==> src/rtl/mig_ui_arbiter.sv <==
// rtl/mig_ui_arbiter.sv - two-requester round-robin arbiter/sequencer for the MIG user interface.
// Define ARB_FIXED_PRIO_EN to make r0 always win ties instead of round-robin.
module mig_ui_arbiter #(
  parameter int ADDR_W    = 27,
  parameter int DATA_W    = 128,
  parameter int TAG_DEPTH = 8
) (
  input  logic              clk,
  input  logic              rst,
  input  logic              r0_req,
  input  logic              r0_we,
  input  logic [ADDR_W-1:0] r0_addr,
  input  logic [DATA_W-1:0] r0_wdata,
  output logic              r0_gnt,
  output logic              r0_wack,
  output logic [DATA_W-1:0] r0_rdata,
  output logic              r0_rvalid,
  input  logic              r1_req,
  input  logic              r1_we,
  input  logic [ADDR_W-1:0] r1_addr,
  input  logic [DATA_W-1:0] r1_wdata,
  output logic              r1_gnt,
  output logic              r1_wack,
  output logic [DATA_W-1:0] r1_rdata,
  output logic              r1_rvalid,
  output logic [ADDR_W-1:0] app_addr,
  output logic [2:0]        app_cmd,
  output logic              app_en,
  input  logic              app_rdy,
  output logic [DATA_W-1:0] app_wdf_data,
  output logic              app_wdf_wren,
  output logic              app_wdf_end,
  input  logic              app_wdf_rdy,
  input  logic [DATA_W-1:0] app_rd_data,
  input  logic              app_rd_data_valid,
  input  logic              app_rd_data_end,
  output logic              rd_err
);

  localparam int PTR_W = (TAG_DEPTH > 1) ? $clog2(TAG_DEPTH) : 1;
  localparam int CNT_W = PTR_W + 1;
  localparam logic [CNT_W-1:0] FULL_CNT = CNT_W'(TAG_DEPTH);
  localparam logic [CNT_W-1:0] CNT_ONE  = CNT_W'(1);
  localparam logic [PTR_W-1:0] PTR_ONE  = PTR_W'(1);

  typedef enum logic [1:0] {S_IDLE, S_CMD, S_WD0, S_WD1} state_t;

  state_t              r_state;
  logic                r_sel;
  logic                r_we;
  logic                r_last_gnt;
  logic                r_app_en;
  logic [2:0]          r_app_cmd;
  logic [ADDR_W-1:0]   r_app_addr;
  logic                r_wdf_wren;
  logic                r_wdf_end;
  logic                r_tag_mem [TAG_DEPTH];
  logic [PTR_W-1:0]    r_wr_ptr;
  logic [PTR_W-1:0]    r_rd_ptr;
  logic [CNT_W-1:0]    r_count;
  logic                r_rd_err;

  logic w_elig0, w_elig1, w_pick, w_push, w_pop, w_nonempty, w_head;

  // Reads need a free tag slot; writes never do.
  assign w_elig0    = r0_req & (r0_we | (r_count < FULL_CNT));
  assign w_elig1    = r1_req & (r1_we | (r_count < FULL_CNT));
`ifdef ARB_FIXED_PRIO_EN
  assign w_pick     = ~w_elig0;
`else
  assign w_pick     = (w_elig0 & w_elig1) ? ~r_last_gnt : w_elig1;
`endif
  assign w_push     = r_app_en & app_rdy & ~r_we;
  assign w_nonempty = (r_count != '0);
  assign w_head     = r_tag_mem[r_rd_ptr];
  assign w_pop      = app_rd_data_valid & app_rd_data_end & w_nonempty;

  assign app_en       = r_app_en;
  assign app_cmd      = r_app_cmd;
  assign app_addr     = r_app_addr;
  assign app_wdf_wren = r_wdf_wren;
  assign app_wdf_end  = r_wdf_end;
  assign app_wdf_data = r_wdf_wren ? (r_sel ? r1_wdata : r0_wdata) : '0;
  assign r0_gnt       = r_app_en & app_rdy & ~r_sel;
  assign r1_gnt       = r_app_en & app_rdy & r_sel;
  assign r0_wack      = r_wdf_wren & app_wdf_rdy & ~r_sel;
  assign r1_wack      = r_wdf_wren & app_wdf_rdy & r_sel;
  assign r0_rdata     = app_rd_data;
  assign r1_rdata     = app_rd_data;
  assign r0_rvalid    = app_rd_data_valid & w_nonempty & ~w_head;
  assign r1_rvalid    = app_rd_data_valid & w_nonempty & w_head;
  assign rd_err       = r_rd_err;

  always_ff @(posedge clk or posedge rst) begin
    if (rst) begin
      r_state    <= S_IDLE;
      r_sel      <= 1'b0;
      r_we       <= 1'b0;
      r_last_gnt <= 1'b1;
      r_app_en   <= 1'b0;
      r_app_cmd  <= 3'b000;
      r_app_addr <= '0;
      r_wdf_wren <= 1'b0;
      r_wdf_end  <= 1'b0;
    end else begin
      case (r_state)
        S_IDLE: begin
          if (w_elig0 | w_elig1) begin
            r_sel      <= w_pick;
            r_we       <= w_pick ? r1_we : r0_we;
            r_app_cmd  <= (w_pick ? r1_we : r0_we) ? 3'b000 : 3'b001;
            r_app_addr <= w_pick ? r1_addr : r0_addr;
            r_app_en   <= 1'b1;
            r_state    <= S_CMD;
          end
        end
        S_CMD: begin
          if (app_rdy) begin
            r_app_en <= 1'b0;
            if (r_we) begin
              r_wdf_wren <= 1'b1;
              r_wdf_end  <= 1'b0;
              r_state    <= S_WD0;
            end else begin
              r_last_gnt <= r_sel;
              r_state    <= S_IDLE;
            end
          end
        end
        S_WD0: begin
          if (app_wdf_rdy) begin
            r_wdf_end <= 1'b1;
            r_state   <= S_WD1;
          end
        end
        S_WD1: begin
          if (app_wdf_rdy) begin
            r_wdf_wren <= 1'b0;
            r_wdf_end  <= 1'b0;
            r_last_gnt <= r_sel;
            r_state    <= S_IDLE;
          end
        end
        default: r_state <= S_IDLE;
      endcase
    end
  end

  // Tag FIFO: one entry per outstanding read, popped on the last beat of each return burst.
  always_ff @(posedge clk or posedge rst) begin
    if (rst) begin
      r_wr_ptr <= '0;
      r_rd_ptr <= '0;
      r_count  <= '0;
      r_rd_err <= 1'b0;
    end else begin
      if (w_push) r_wr_ptr <= r_wr_ptr + PTR_ONE;
      if (w_pop)  r_rd_ptr <= r_rd_ptr + PTR_ONE;
      case ({w_push, w_pop})
        2'b10:   r_count <= r_count + CNT_ONE;
        2'b01:   r_count <= r_count - CNT_ONE;
        default: r_count <= r_count;
      endcase
      if (app_rd_data_valid & ~w_nonempty) r_rd_err <= 1'b1;
    end
  end

  always_ff @(posedge clk) begin
    if (w_push) r_tag_mem[r_wr_ptr] <= r_sel;
  end

endmodule

==> config.mk <==
export PLATFORM = asap7
export DESIGN_NAME = mig_ui_arbiter
export DESIGN_NICKNAME = d
export VERILOG_FILES = /design/src/rtl/mig_ui_arbiter.sv
export SDC_FILE = /design/constraint.sdc
export NUM_CORES = 1
export LEC_CHECK = 0
export CORE_AREA = 1 1 29 29.2
export CORNER = BC
export CTS_CLUSTER_DIAMETER = 10
export DETAILED_ROUTE_END_ITERATION = 8
export DIE_AREA = 0 0 30 30.2
export DONT_BUFFER_PORTS = 1
export GPL_ROUTABILITY_DRIVEN = 1
export SETUP_SLACK_MARGIN = 5.0
export SLEW_MARGIN = 5
export SYNTH_ARGS = -nofsm -noshare
export SYNTH_HDL_FRONTEND = slang
export SYNTH_SLANG_ARGS = --single-unit
==> constraint.sdc <==
# times in ps, capacitances in fF
create_clock -name clk -period 260 [get_ports clk]
set_clock_uncertainty 15 [all_clocks]
set_input_delay 0 -clock clk [delete_from_list [all_inputs] [get_ports clk]]
set_output_delay 0 -clock clk [all_outputs]
set_load 3 [all_outputs]
==> run summary, run 1 <==
The run finished with clean final reports. Across the run, the number of max-cap violations was 0. Once detail routing completed, the nets flagged for antenna violations numbered 0. The worst supply voltage drop on vdd is 6880 uV. The initial standard-cell utilization of the core came out at 12.9%.

The worst hold path begins at app_wdf_rdy. In this run the tightest slew margin relative to its limit is 76.0%. The signal on the critical path passes through OA21x2 -> BUFx2 -> AO21x2 -> AND3x4 -> OA211x2 -> BUFx2 -> AOI21x1 -> BUFx2. Among the stages of the critical path, the cell type that occurs most often is BUFx2. For the max-slew violation count, the log shows 0. The path class of the tightest hold or removal check is in2out. The die is 30 um wide. For this design, the slowest cell found on the critical path is DFFASRHQNx1. The power density over the cells was 28,200 nW/um^2. Setup repair after global routing could not meet its margin everywhere. Total global-route track usage: 6.64%. The register bit total from synthesis was 55; the detail-routed net length per standard cell was 4.15 um. The worst path in the final design needs a cycle of 255 ps, including I/O delays and setup. The average via count per standard cell was 6.81; the final number of setup-violating endpoints was 0.

The logs give 0 for the hold violation total from the final report and 0 ps for the final setup TNS. The arrival time of data at the critical path endpoint is 266 ps. The number of antenna diodes in the final layout is 0.

The tools report the part of the Yosys area used for sequential elements as 19.9%. For this block, the routed nets add up to 5.74 mm of wire. The analysis attributes to cell leakage a power of 75.3 nW. For the worst-skew pair, the clock arrives at the later sink with an insertion delay of 40 ps. CTS saw 55 sinks. The share of post-route cells with drive strength above 1 was 61.5%; the delay of the slowest cell on the worst path was 52 ps. Entering global routing, the biggest net connects 62 pins. The number of ports placed on the die boundary is 872, and the gate count of the mapped netlist is 1,033. The run gives 1 as the number of warnings issued by yosys. Combinational logic burns 69.3% of the power. The share of the clock period used by the worst path after layout was 97.9%; the number of buffers added by the clock tree synthesis step was 5. For the internal power, the log shows 1.79 mW. Compared with the post-synthesis result, the final layout area differs by 15.5%. The share of total power dissipated in sequential elements is 22.4%.

The core utilization of the finished layout was 14.9%. Before antenna repair, the detailed router went through 4 iterations. The floorplan step set the die height to 30.2 um.

The floorplan step defined a die boundary enclosing 906 sq um. The cell sitting at the root of the clock tree is a BUFx8. Row generation in the floorplan step produced 104 rows.

The switching component of the power came out at 1.51 mW. Source of the critical timing path: r_count[3]. In this run the tool buffered the top-level ports with 0 buffer cells. Mean instance size in the synthesized netlist: 0.0982 sq um. Detailed-route DRC error count: 0.

TritonCTS built the clock tree. The run gives 8.3% as the share of power burned in the clock network. CTS built an H-tree with a depth of 2.

Maximum root-to-sink buffer count: 2. The wire length of the first global-routing pass is 6.63 mm. The worst setup path is captured at a flip-flop. The launch instance of the worst register-to-register path was r_count[3].

Critical path startpoint category: a flip-flop. For the pin with the worst max-slew slack, the measured transition is 76.9 ps. The detailed router finished its first iteration with 201 violations. After filler insertion, the fill cell instance count of the layout stands at 3,012. After clock tree synthesis, the clock-pin slew on the worst setup and hold paths is 16 ps.

The post-synth design cell area is 101 sq um. The synthesized netlist contains 30 unique library cells. The detailed placer's ending HPWL came out at 4.59 mm.

The logs give 785 sq um for the standard cell core area and 0 for the total congestion overflow after global routing. Derived from the worst setup path, the maximum achievable clock frequency is 3.93 GHz. The category of the critical setup timing path was reg2reg. Switching part of the total power: 45.7%.

Of all nets on the critical path, the largest fanout is 30. The number of global-route vias before repair is 8,233, and the required time of the critical path is 271 ps. The number of nets at the end of the flow was 1,571. At the end of routability-driven placement, the weighted congestion stood at 0.642. For this block, the via count after detailed routing is 9,427.
## registers in the layout, indices dropped and copies added (netlist names)
| register | count |
|---|---|
| r_we | 1 |
| app_wdf_wren | 1 |
| r_last_gnt | 1 |
| r_rd_ptr | 3 |
| r_wr_ptr | 3 |
| app_en | 1 |
| r_tag_mem | 8 |
| app_addr | 27 |
| app_cmd | 1 |
| app_wdf_end | 1 |
| r_sel | 1 |
| r_count | 4 |
| rd_err | 1 |
| r_state | 2 |
## power groups by stage
stage,clock network [mW],registers [mW],logic (mW)
final,0.273,0.741,2.29
after global routing,0.285,0.750,2.38
after CTS,0.276,0.735,2.10
after detailed placement,0,0.743,1.83
after global placement,0,0.742,1.81
after floorplan,0,0.674,1.91
## layout make-up
| type | count | area [sq um] | share of cell area [%] |
|---|---|---|---|
| Clock buffer | 6 | 1.31 | 1.12 |
| Clock inverter | 2 | 0.248 | 0.212 |
| Inverter | 79 | 3.54 | 3.02 |
| Multi-Input combinational cell | 575 | 54.6 | 46.6 |
| Sequential cell | 55 | 20.1 | 17.2 |
| Tap cell | 261 | 7.61 | 6.50 |
| Tie cell | 49 | 2.14 | 1.83 |
| Timing Repair Buffer | 356 | 27.4 | 23.4 |
| Timing Repair inverter | 1 | 0.0875 | 0.0747 |
## timing repair
action,CTS,global route
setup buffers,0,3
hold buffers,211,117
endpoints found under the setup margin,0,67
gates resized for setup,0,39
endpoints found under the hold margin,327,151
## synth_stat cells
cell type      n  area [sq um]
AND3x2         1         0.102
NOR2x1         5         0.437
AOI21x1       34          3.97
DFFASRHQNx1   47          17.8
AND2x2       262          22.9
NAND3x1        1         0.160
BUFx4f         2         0.233
OAI21x1        4         0.467
FAx1           1         0.204
TIEHIx1        1        0.0437
BUFx2        313          22.8
OA21x2        15          1.53
BUFx12f        1         0.262
BUFx6f         5         0.729
AND3x1        10         0.875
OR3x1          9         0.787
DFFHQNx1       8          2.33
INVx1         79          3.46
OR2x2          1        0.0875
XNOR2x2        7          1.12
NAND2x1       46          4.02
AO21x2         1         0.102
XOR2x2         2         0.321
AND5x1         3         0.350
OA211x2       33          3.85
AND4x1         2         0.204
TIELOx1        1        0.0437
BUFx3          1        0.0875
OR4x1          3         0.306
AO21x1       135          11.8
## cells by family (layout without fill, tap and decap cells)
kind of cell,count (synthesis),after routing,synth area share (%)
compound gates,222,222,21.4
buf+inv,401,444,27.2
flops,55,55,19.9
xor+xnor,9,9,1.42
fa+ha+maj,1,1,0.201
simple gates,343,343,29.8
other cells,2,49,0.0862
## placed cells by master, fill, tap and decap left out, drive strengths merged
master,instances
AND2,262
AND3,11
AND4,2
AND5,3
AO21,136
AOI21,34
BUF,362
DFFASRHQN,47
DFFHQN,8
FA,1
INV,82
NAND2,46
NAND3,1
NOR2,5
OA21,15
OA211,33
OAI21,4
OR2,1
OR3,9
OR4,3
TIEHI,47
TIELO,2
XNOR2,7
XOR2,2
## worst paths after layout
kind,slack [ps],to,cells past startpoint
hold reg to reg,21,r_tag_mem[7],1
min in group asynchronous,3,app_addr[4],6
max in group asynchronous,191,r_last_gnt,6
setup reg to reg,5,app_addr[15],8
setup / recovery,5,app_addr[15],8
hold / removal,1,r0_wack,1
## worst max-delay path, delay by kind of cell (launching register included)
kind / cells / cell delay (ps)
DFF: 1 / 52
AOI/OAI and AO/OA: 4 / 90
buffers and inverters: 3 / 44
and+or+nand+nor: 1 / 30
## stage by stage
stage	power [mW]	instance area, sq um	std cells	setup slack [ps]	hold slack [ps]
2_1_floorplan	2.59	104	1080	44.0	-11.4
3_3_place_gp	2.55	89.2	1041	37.4	-14.9
3_5_place_dp	2.57	89.2	1041	32.6	-14.9
4_1_cts	3.11	106	1260	8.37	-19.2
5_1_grt	3.41	117	1384	4.38	1.84
6_report	3.30	117	1384	5.47	1.35
## layer usage
layer  track usage (%)  wire, um
M2                9.85      1430
M3                10.5      2210
M4                8.43      1520
M5                4.09       564
M6                1.23         3
M7                   0         4
(Power assumes the default switching activity.)
==> run 2: changes to the inputs <==
- REMOVE_ABC_BUFFERS: not set -> 1
- clock period: 260 -> 280 ps (I/O delays scaled with it)
==> run 2 against run 1 <==
Effect of this change:
- the run now ends with negative hold slack unresolved
- critical path depth fell by 3
- worst setup slack got worse by 2.1 ps
- utilization fell by 0.50 points
- total power fell by 8.8%
- cell count fell by 1.9%
- largest power group unchanged
- worst hold slack got worse by 4.9 ps
- global-route usage rose by 4.7 points
- clock-buffer cell count fell by 1
==> run summary, run 2 (synthesis results as in run 1) <==
The run finished, with violations left. The checks that failed: negative hold slack. The tools report the routability-driven placement congestion ratio as 0.663. Setup repair after global routing left no endpoint under its margin. For this run, the share of the core covered by cells in the final layout is 14.4%. The number of global-route vias before repair is 8,248. Relative to the synthesized area, the layout overhead comes to 11.6%. Minimum clock period after layout: 277 ps. Setup violations remaining at the end of the flow were counted as 0. For this block, the initial DRC count from the detailed router was 221.

The tools report the worst supply voltage drop on vdd as 4960 uV. For this run, design rule violations remaining after detail routing come to 0. At the later pin of the worst-skew pair, clock insertion delay measures 40 ps. For this design the ratio of total power to cell area is 26,600 nW/um^2. The first global-routing pass estimated 10.5 mm of wire. 872 I/O pins were placed. After layout, the design draws a total of 3.01 mW. For the number of antenna-violating nets in the routed design, the log shows 0. The H-tree depth was 2; the total congestion overflow after global routing was 0. The net count of the finished layout is 1,545.

The critical path startpoint category is a flip-flop. The critical path in this run is classified as reg2out. In this run the horizontal extent of the chip is 30 um. The clock drives 55 sinks. The number of flip-flops in the largest register was 27; the total global-route track usage was 11.3%.

Average via count per standard cell: 8.01. The required time of the critical path is 265 ps, and the maximum operating frequency is 3.62 GHz. Summing all placed instances gives a cell area of 88.6 sq um. The arrival time of data at the critical path endpoint was 262 ps; the initial standard-cell utilization of the core was 12.9%. The hold violation total from the final report is 6, and the largest fanout on the critical path is 107. The detailed router placed 10,900 vias in this run. The first TritonRoute pass finished after 4 iterations. From bottom edge to top edge, the die measures 30.2 um.

The run gives 2 as the maximum root-to-sink buffer count. The class of the tightest hold or removal check is in2async. Cells with a size suffix above 1 make up 60.4% of the layout. The library cell used most frequently in the layout, excluding fill and tap cells, is BUFx2.

Element type at the critical path end: a primary output. After detailed routing, the average wire length per cell comes to 6.77 um. The run gives 9.19 mm as the detailed-route wire length. The die area came out at 906 sq um.

After layout, the worst path uses 98.8% of the clock period. The leakage power was 70.5 nW. The max-slew violation count is 0. Once layout is done, the placed cells without fillers occupy 113 sq um. The final antenna diode count is 0, and the total of buffers placed on input and output ports is 0. Detailed placement finished with a half-perimeter wire length of 8.14 mm. Number of rows in the core area: 104. The register clock-pin slew on the reported worst setup and hold paths was 16 ps. The logs give -3.59 ps for the final hold slack and 42.7% for the tightest slew margin relative to the limit. At the pin with the least slew margin, the transition time is 183 ps. The largest net degree at the start of global routing was 108. TritonCTS built the clock tree.

Cell at the root of the clock tree: BUFx8. In the layout the commonest cells are BUFx2 (314), AND2x2 (262), AO21x1 (135). In this run the standard cell core region covers 785 sq um. Buffers inserted during clock tree synthesis total 5. Across the run, the number of max-cap violations was 0. Setup total negative slack on the finished layout was measured at 0 ps.
-- run 2: cell count changes in the layout (fill, tap and decap cells not counted), sizes merged --
cell     before  now
INV          82   81
CKINVDC       0    1
BUF         362  336
-- run 2: final timing paths --
kind                         startpoint  slack, ps                end  cells after the start
min                                 rst         -4       app_addr[11]                      5
min reg2reg                r_tag_mem[7]         22       r_tag_mem[7]                      1
max                               r_sel          3  app_wdf_data[100]                      5
min in group clk             r0_addr[6]        0.8        app_addr[6]                      6
max in group asynchronous           rst        208         r_last_gnt                      5
max reg2reg                  r_count[3]         15        app_addr[5]                      9
-- run 2: what timing repair did --
item                       in CTS  in global routing
setup buffers                   0                  2
hold endpoints to repair      322                142
gates resized for setup         2                  2
setup endpoints to repair      65                 60
hold buffers                  209                105
pin swaps                       0                  0
gates cloned                    0                  0
-- run 2: metal layers --
| metal | vias up | wire (um) | GRT usage, % |
|---|---|---|---|
| M4 | 671 | 2510 | 16.6 |
| M3 | 1905 | 3110 | 13.3 |
| M5 | 98 | 871 | 9.76 |
| M6 | 14 | 222 | 5.70 |
| M2 | 5128 | 2460 | 15.7 |
| M7 | - | 2 | 0.223 |
| M1 | 3065 | - | - |
-- run 2: per-stage QoR --
| step | setup WS (ps) | hold WS [ps] | std cells |
|---|---|---|---|
| final | 3.39 | -3.59 | 1358 |
| after global routing | 8.20 | 0.453 | 1358 |
| after CTS | 6.04 | -17.1 | 1251 |
| after detailed placement | 36.7 | -14.9 | 1034 |
| after global placement | 38.6 | -14.9 | 1034 |
| after floorplan | -453 | -15.0 | 758 |
-- run 2: area by class of cell --
class,instances,area (sq um)
clock buffers,5,0.875
clock inverters,3,0.496
fillers,3031,672
inverters,79,3.50
multi-input cells,575,53.6
flip-flops and latches,55,20.1
well taps,261,7.61
tie cells,49,2.14
repair buffers,331,24.8
-- run 2: critical path, stage by stage (launching register included) --
cell and delay (ps):
DFFASRHQNx1 43, BUFx6f 17, BUFx6f 24, AND2x2 43, AO21x1 20, AND2x2 20
-- run 2: power breakdown --
part | switching [mW] | internal, mW | leakage (nW)
combinational | 1.17 | 0.944 | 62.6
clock | 0.114 | 0.0898 | 0.985
sequential | 0.164 | 0.527 | 6.89
==> run 3: changes to the inputs <==
- GPL_TIMING_DRIVEN: not set -> 0
- PLACE_DENSITY: not set -> 0.37
- clock period: 280 -> 320 ps (I/O delays scaled with it)
==> run 3 against run 2 <==
Effect of this change:
- the flow now finishes without violations
- clock power decreased by 9.8%
- combinational power decreased by 11%
- sequential share of layout area decreased by 0.28 points
- global-route usage decreased by 0.24 points
- sequential cell count unchanged
- worst setup slack improved by 11 ps
- cell count increased by 0.44%
- non-clock buffer count increased by 5
- utilization increased by 0.23 points
==> run summary, run 3 (synthesis results as in run 1) <==
The flow ran to the end, and the final reports show no timing, DRC or antenna violations. The cell at the root of the clock tree is BUFx8. The count of nets left with antenna violations once routing finished came out at 0. For the number of buffers added by the clock tree synthesis step, the log shows 5. The tools report the critical path startpoint category as a flip-flop.

The run gives 3300 uV as the worst supply voltage drop on vdd. In the routed design, unresolved DRC markers number 0. The worst path in the final design needs a cycle of 306 ps, including I/O delays and setup. 872 I/O pins were placed.

The logs give 229 for the initial detailed-routing violation count and 0 for the max-slew violation count. The later pin in the worst-skew pair is clocked with a latency of 41 ps. Setup violations remaining at the end of the flow were counted as 0. Compared with the post-synthesis result, the final layout area differs by 13.4%. Setup slack after layout: 14.3 ps.

In this run the register-to-register setup slack is 14 ps. The slew at the pin closest to its max-slew limit works out to 279 ps. The category of the critical setup timing path was reg2reg.

In this run the critical register-to-register path is launched from r_count[3]. The die covers 906 sq um. For this configuration, the core starts out at a cell density of 12.9%. The top cell types in the final layout, fill and taps aside, are BUFx2 (323), AND2x2 (262), AO21x1 (133).

After clock tree synthesis, the clock-pin slew on the worst setup and hold paths is 17 ps. Summed over all nets, wire length on M3 after detailed routing comes to 2.94 mm. The congestion estimate from routability-driven global placement came to 0.662.

Global routing finished with a remaining overflow of 0. The worst hold path begins at app_rd_data_end. After routing, the total negative slack on setup checks comes to 0 ps.

Summing internal, switching and leakage power gives 2.67 mW. Entering global routing, the biggest net connects 69 pins. The final antenna diode count is 0, and the leakage power is 73.0 nW. Number of nets at the end of the flow: 1,551.

The first global-routing pass estimated 10.3 mm of wire. The element type at the critical path end was a flip-flop. The HPWL after detailed placement is 7.86 mm. The share of the clock period used by the worst path after layout is 95.5%. For this design, the sink count on the clock tree is 55.

The power density over the cells is 23,200 nW/um^2. The standard cell core area was 785 sq um. In this run the tool buffered the top-level ports with 0 buffer cells. The number of rows in the core area is 104, and the largest fanout on the critical path is 29.

The post-route netlist has 60.9% of its cells at a drive strength greater than 1. Using the TritonRoute via totals, the vias-per-cell ratio works out to 7.74. The total number of vias came out at 10,600. The total global-route track usage was 11.1%.

The maximum operating frequency is 3.27 GHz. TritonCTS built the clock tree. Setup repair after global routing left no endpoint under its margin. The run gives 5 as the number of search-and-repair iterations in the first detailed-routing pass. The tightest slew margin relative to the limit came out at 12.9%. In this run the worst hold path is classified as in2reg. For the maximum root-to-sink buffer count, the log shows 2.

The logs give 8,210 for the number of global-route vias before repair and 341 ps for the required time of the critical path. At the worst endpoint, the arrival time is 327 ps. The detailed-route wire length is 9.02 mm, and the horizontal extent of the die is 30 um.

The H-tree was split into 2 levels. The leading cell type in the layout, fill and taps excluded is BUFx2. The source of the critical timing path is r_count[3].

The hold violation total from the final report was 0. The die is 30.2 um tall. The register with the most flip-flops in the layout has 27 of them. Timing analysis after detailed placement gives a worst setup slack of 19.1 ps. The detail-routed net length per standard cell is 6.62 um.

The logs give 2.23 mm for the routed length on M2 and 2.67 mm for the length of routed M4 wiring. Max-cap violations in this run came to 0.
[run 3: area by class of cell]
| class | count | area, sq um |
|---|---|---|
| Clock buffer | 5 | 0.875 |
| Clock inverter | 3 | 0.292 |
| Fill cell | 3240 | 670 |
| Inverter | 79 | 3.56 |
| Multi-Input combinational cell | 576 | 53.8 |
| Sequential cell | 55 | 20.1 |
| Tap cell | 261 | 7.61 |
| Tie cell | 49 | 2.14 |
| Timing Repair Buffer | 336 | 26.6 |
[run 3: critical path, stage by stage (launching register included)]
cell and delay (ps):
DFFASRHQNx1 67, OA21x2 30, AO21x2 23, NAND3x1 108
AOI21x1 17, BUFx2 21
[run 3: report_power, final]
| group | switching [mW] | leakage [nW] | internal (mW) |
|---|---|---|---|
| Sequential | 0.139 | 6.89 | 0.461 |
| Combinational | 1.01 | 65.1 | 0.871 |
| Clock | 0.105 | 0.989 | 0.0787 |
| Total | 1.25 | 73.0 | 1.41 |
[run 3: through the flow]
| stage | hold slack, ps | instances | util (%) | area [sq um] |
|---|---|---|---|---|
| detailed placement | -14.9 | 1030 | 11.4 | 89.9 |
| floorplan | -15.0 | 758 | - | 79.4 |
| global route | 2.20 | 1364 | 14.6 | 115 |
| CTS | -19.0 | 1248 | 13.5 | 106 |
| finish | 1.43 | 1364 | 14.6 | 115 |
| global placement | -14.9 | 1019 | 11.1 | 87.0 |
[run 3: what timing repair did]
action / CTS / global route
setup buffers: 1 / 0
pin swaps: 0 / 2
cloned: 0 / 2
endpoints found under the setup margin: 67 / 81
resized for setup: 0 / 6
endpoints found under the hold margin: 353 / 145
hold buffers: 209 / 114
[run 3: layer usage]
metal / up-vias / part of all wire, % / track usage [%]
M1: 3079 / - / -
M2: 4995 / 25 / 14.2
M3: 1667 / 33 / 13.1
M4: 695 / 30 / 18.2
M5: 107 / 10 / 9.33
M6: 18 / 2.7 / 4.83
M7: - / 0.022 / 0
[run 3: final timing paths]
| kind | depth (start not counted) | endpoint |
|---|---|---|
| setup / recovery | 5 | app_addr[20] |
| hold / removal | 6 | r_rd_ptr[1] |
| setup reg to reg | 5 | app_addr[20] |
| hold reg to reg | 1 | r_tag_mem[7] |
| max in group asynchronous | 7 | app_addr[7] |
| min in group asynchronous | 6 | rd_err |
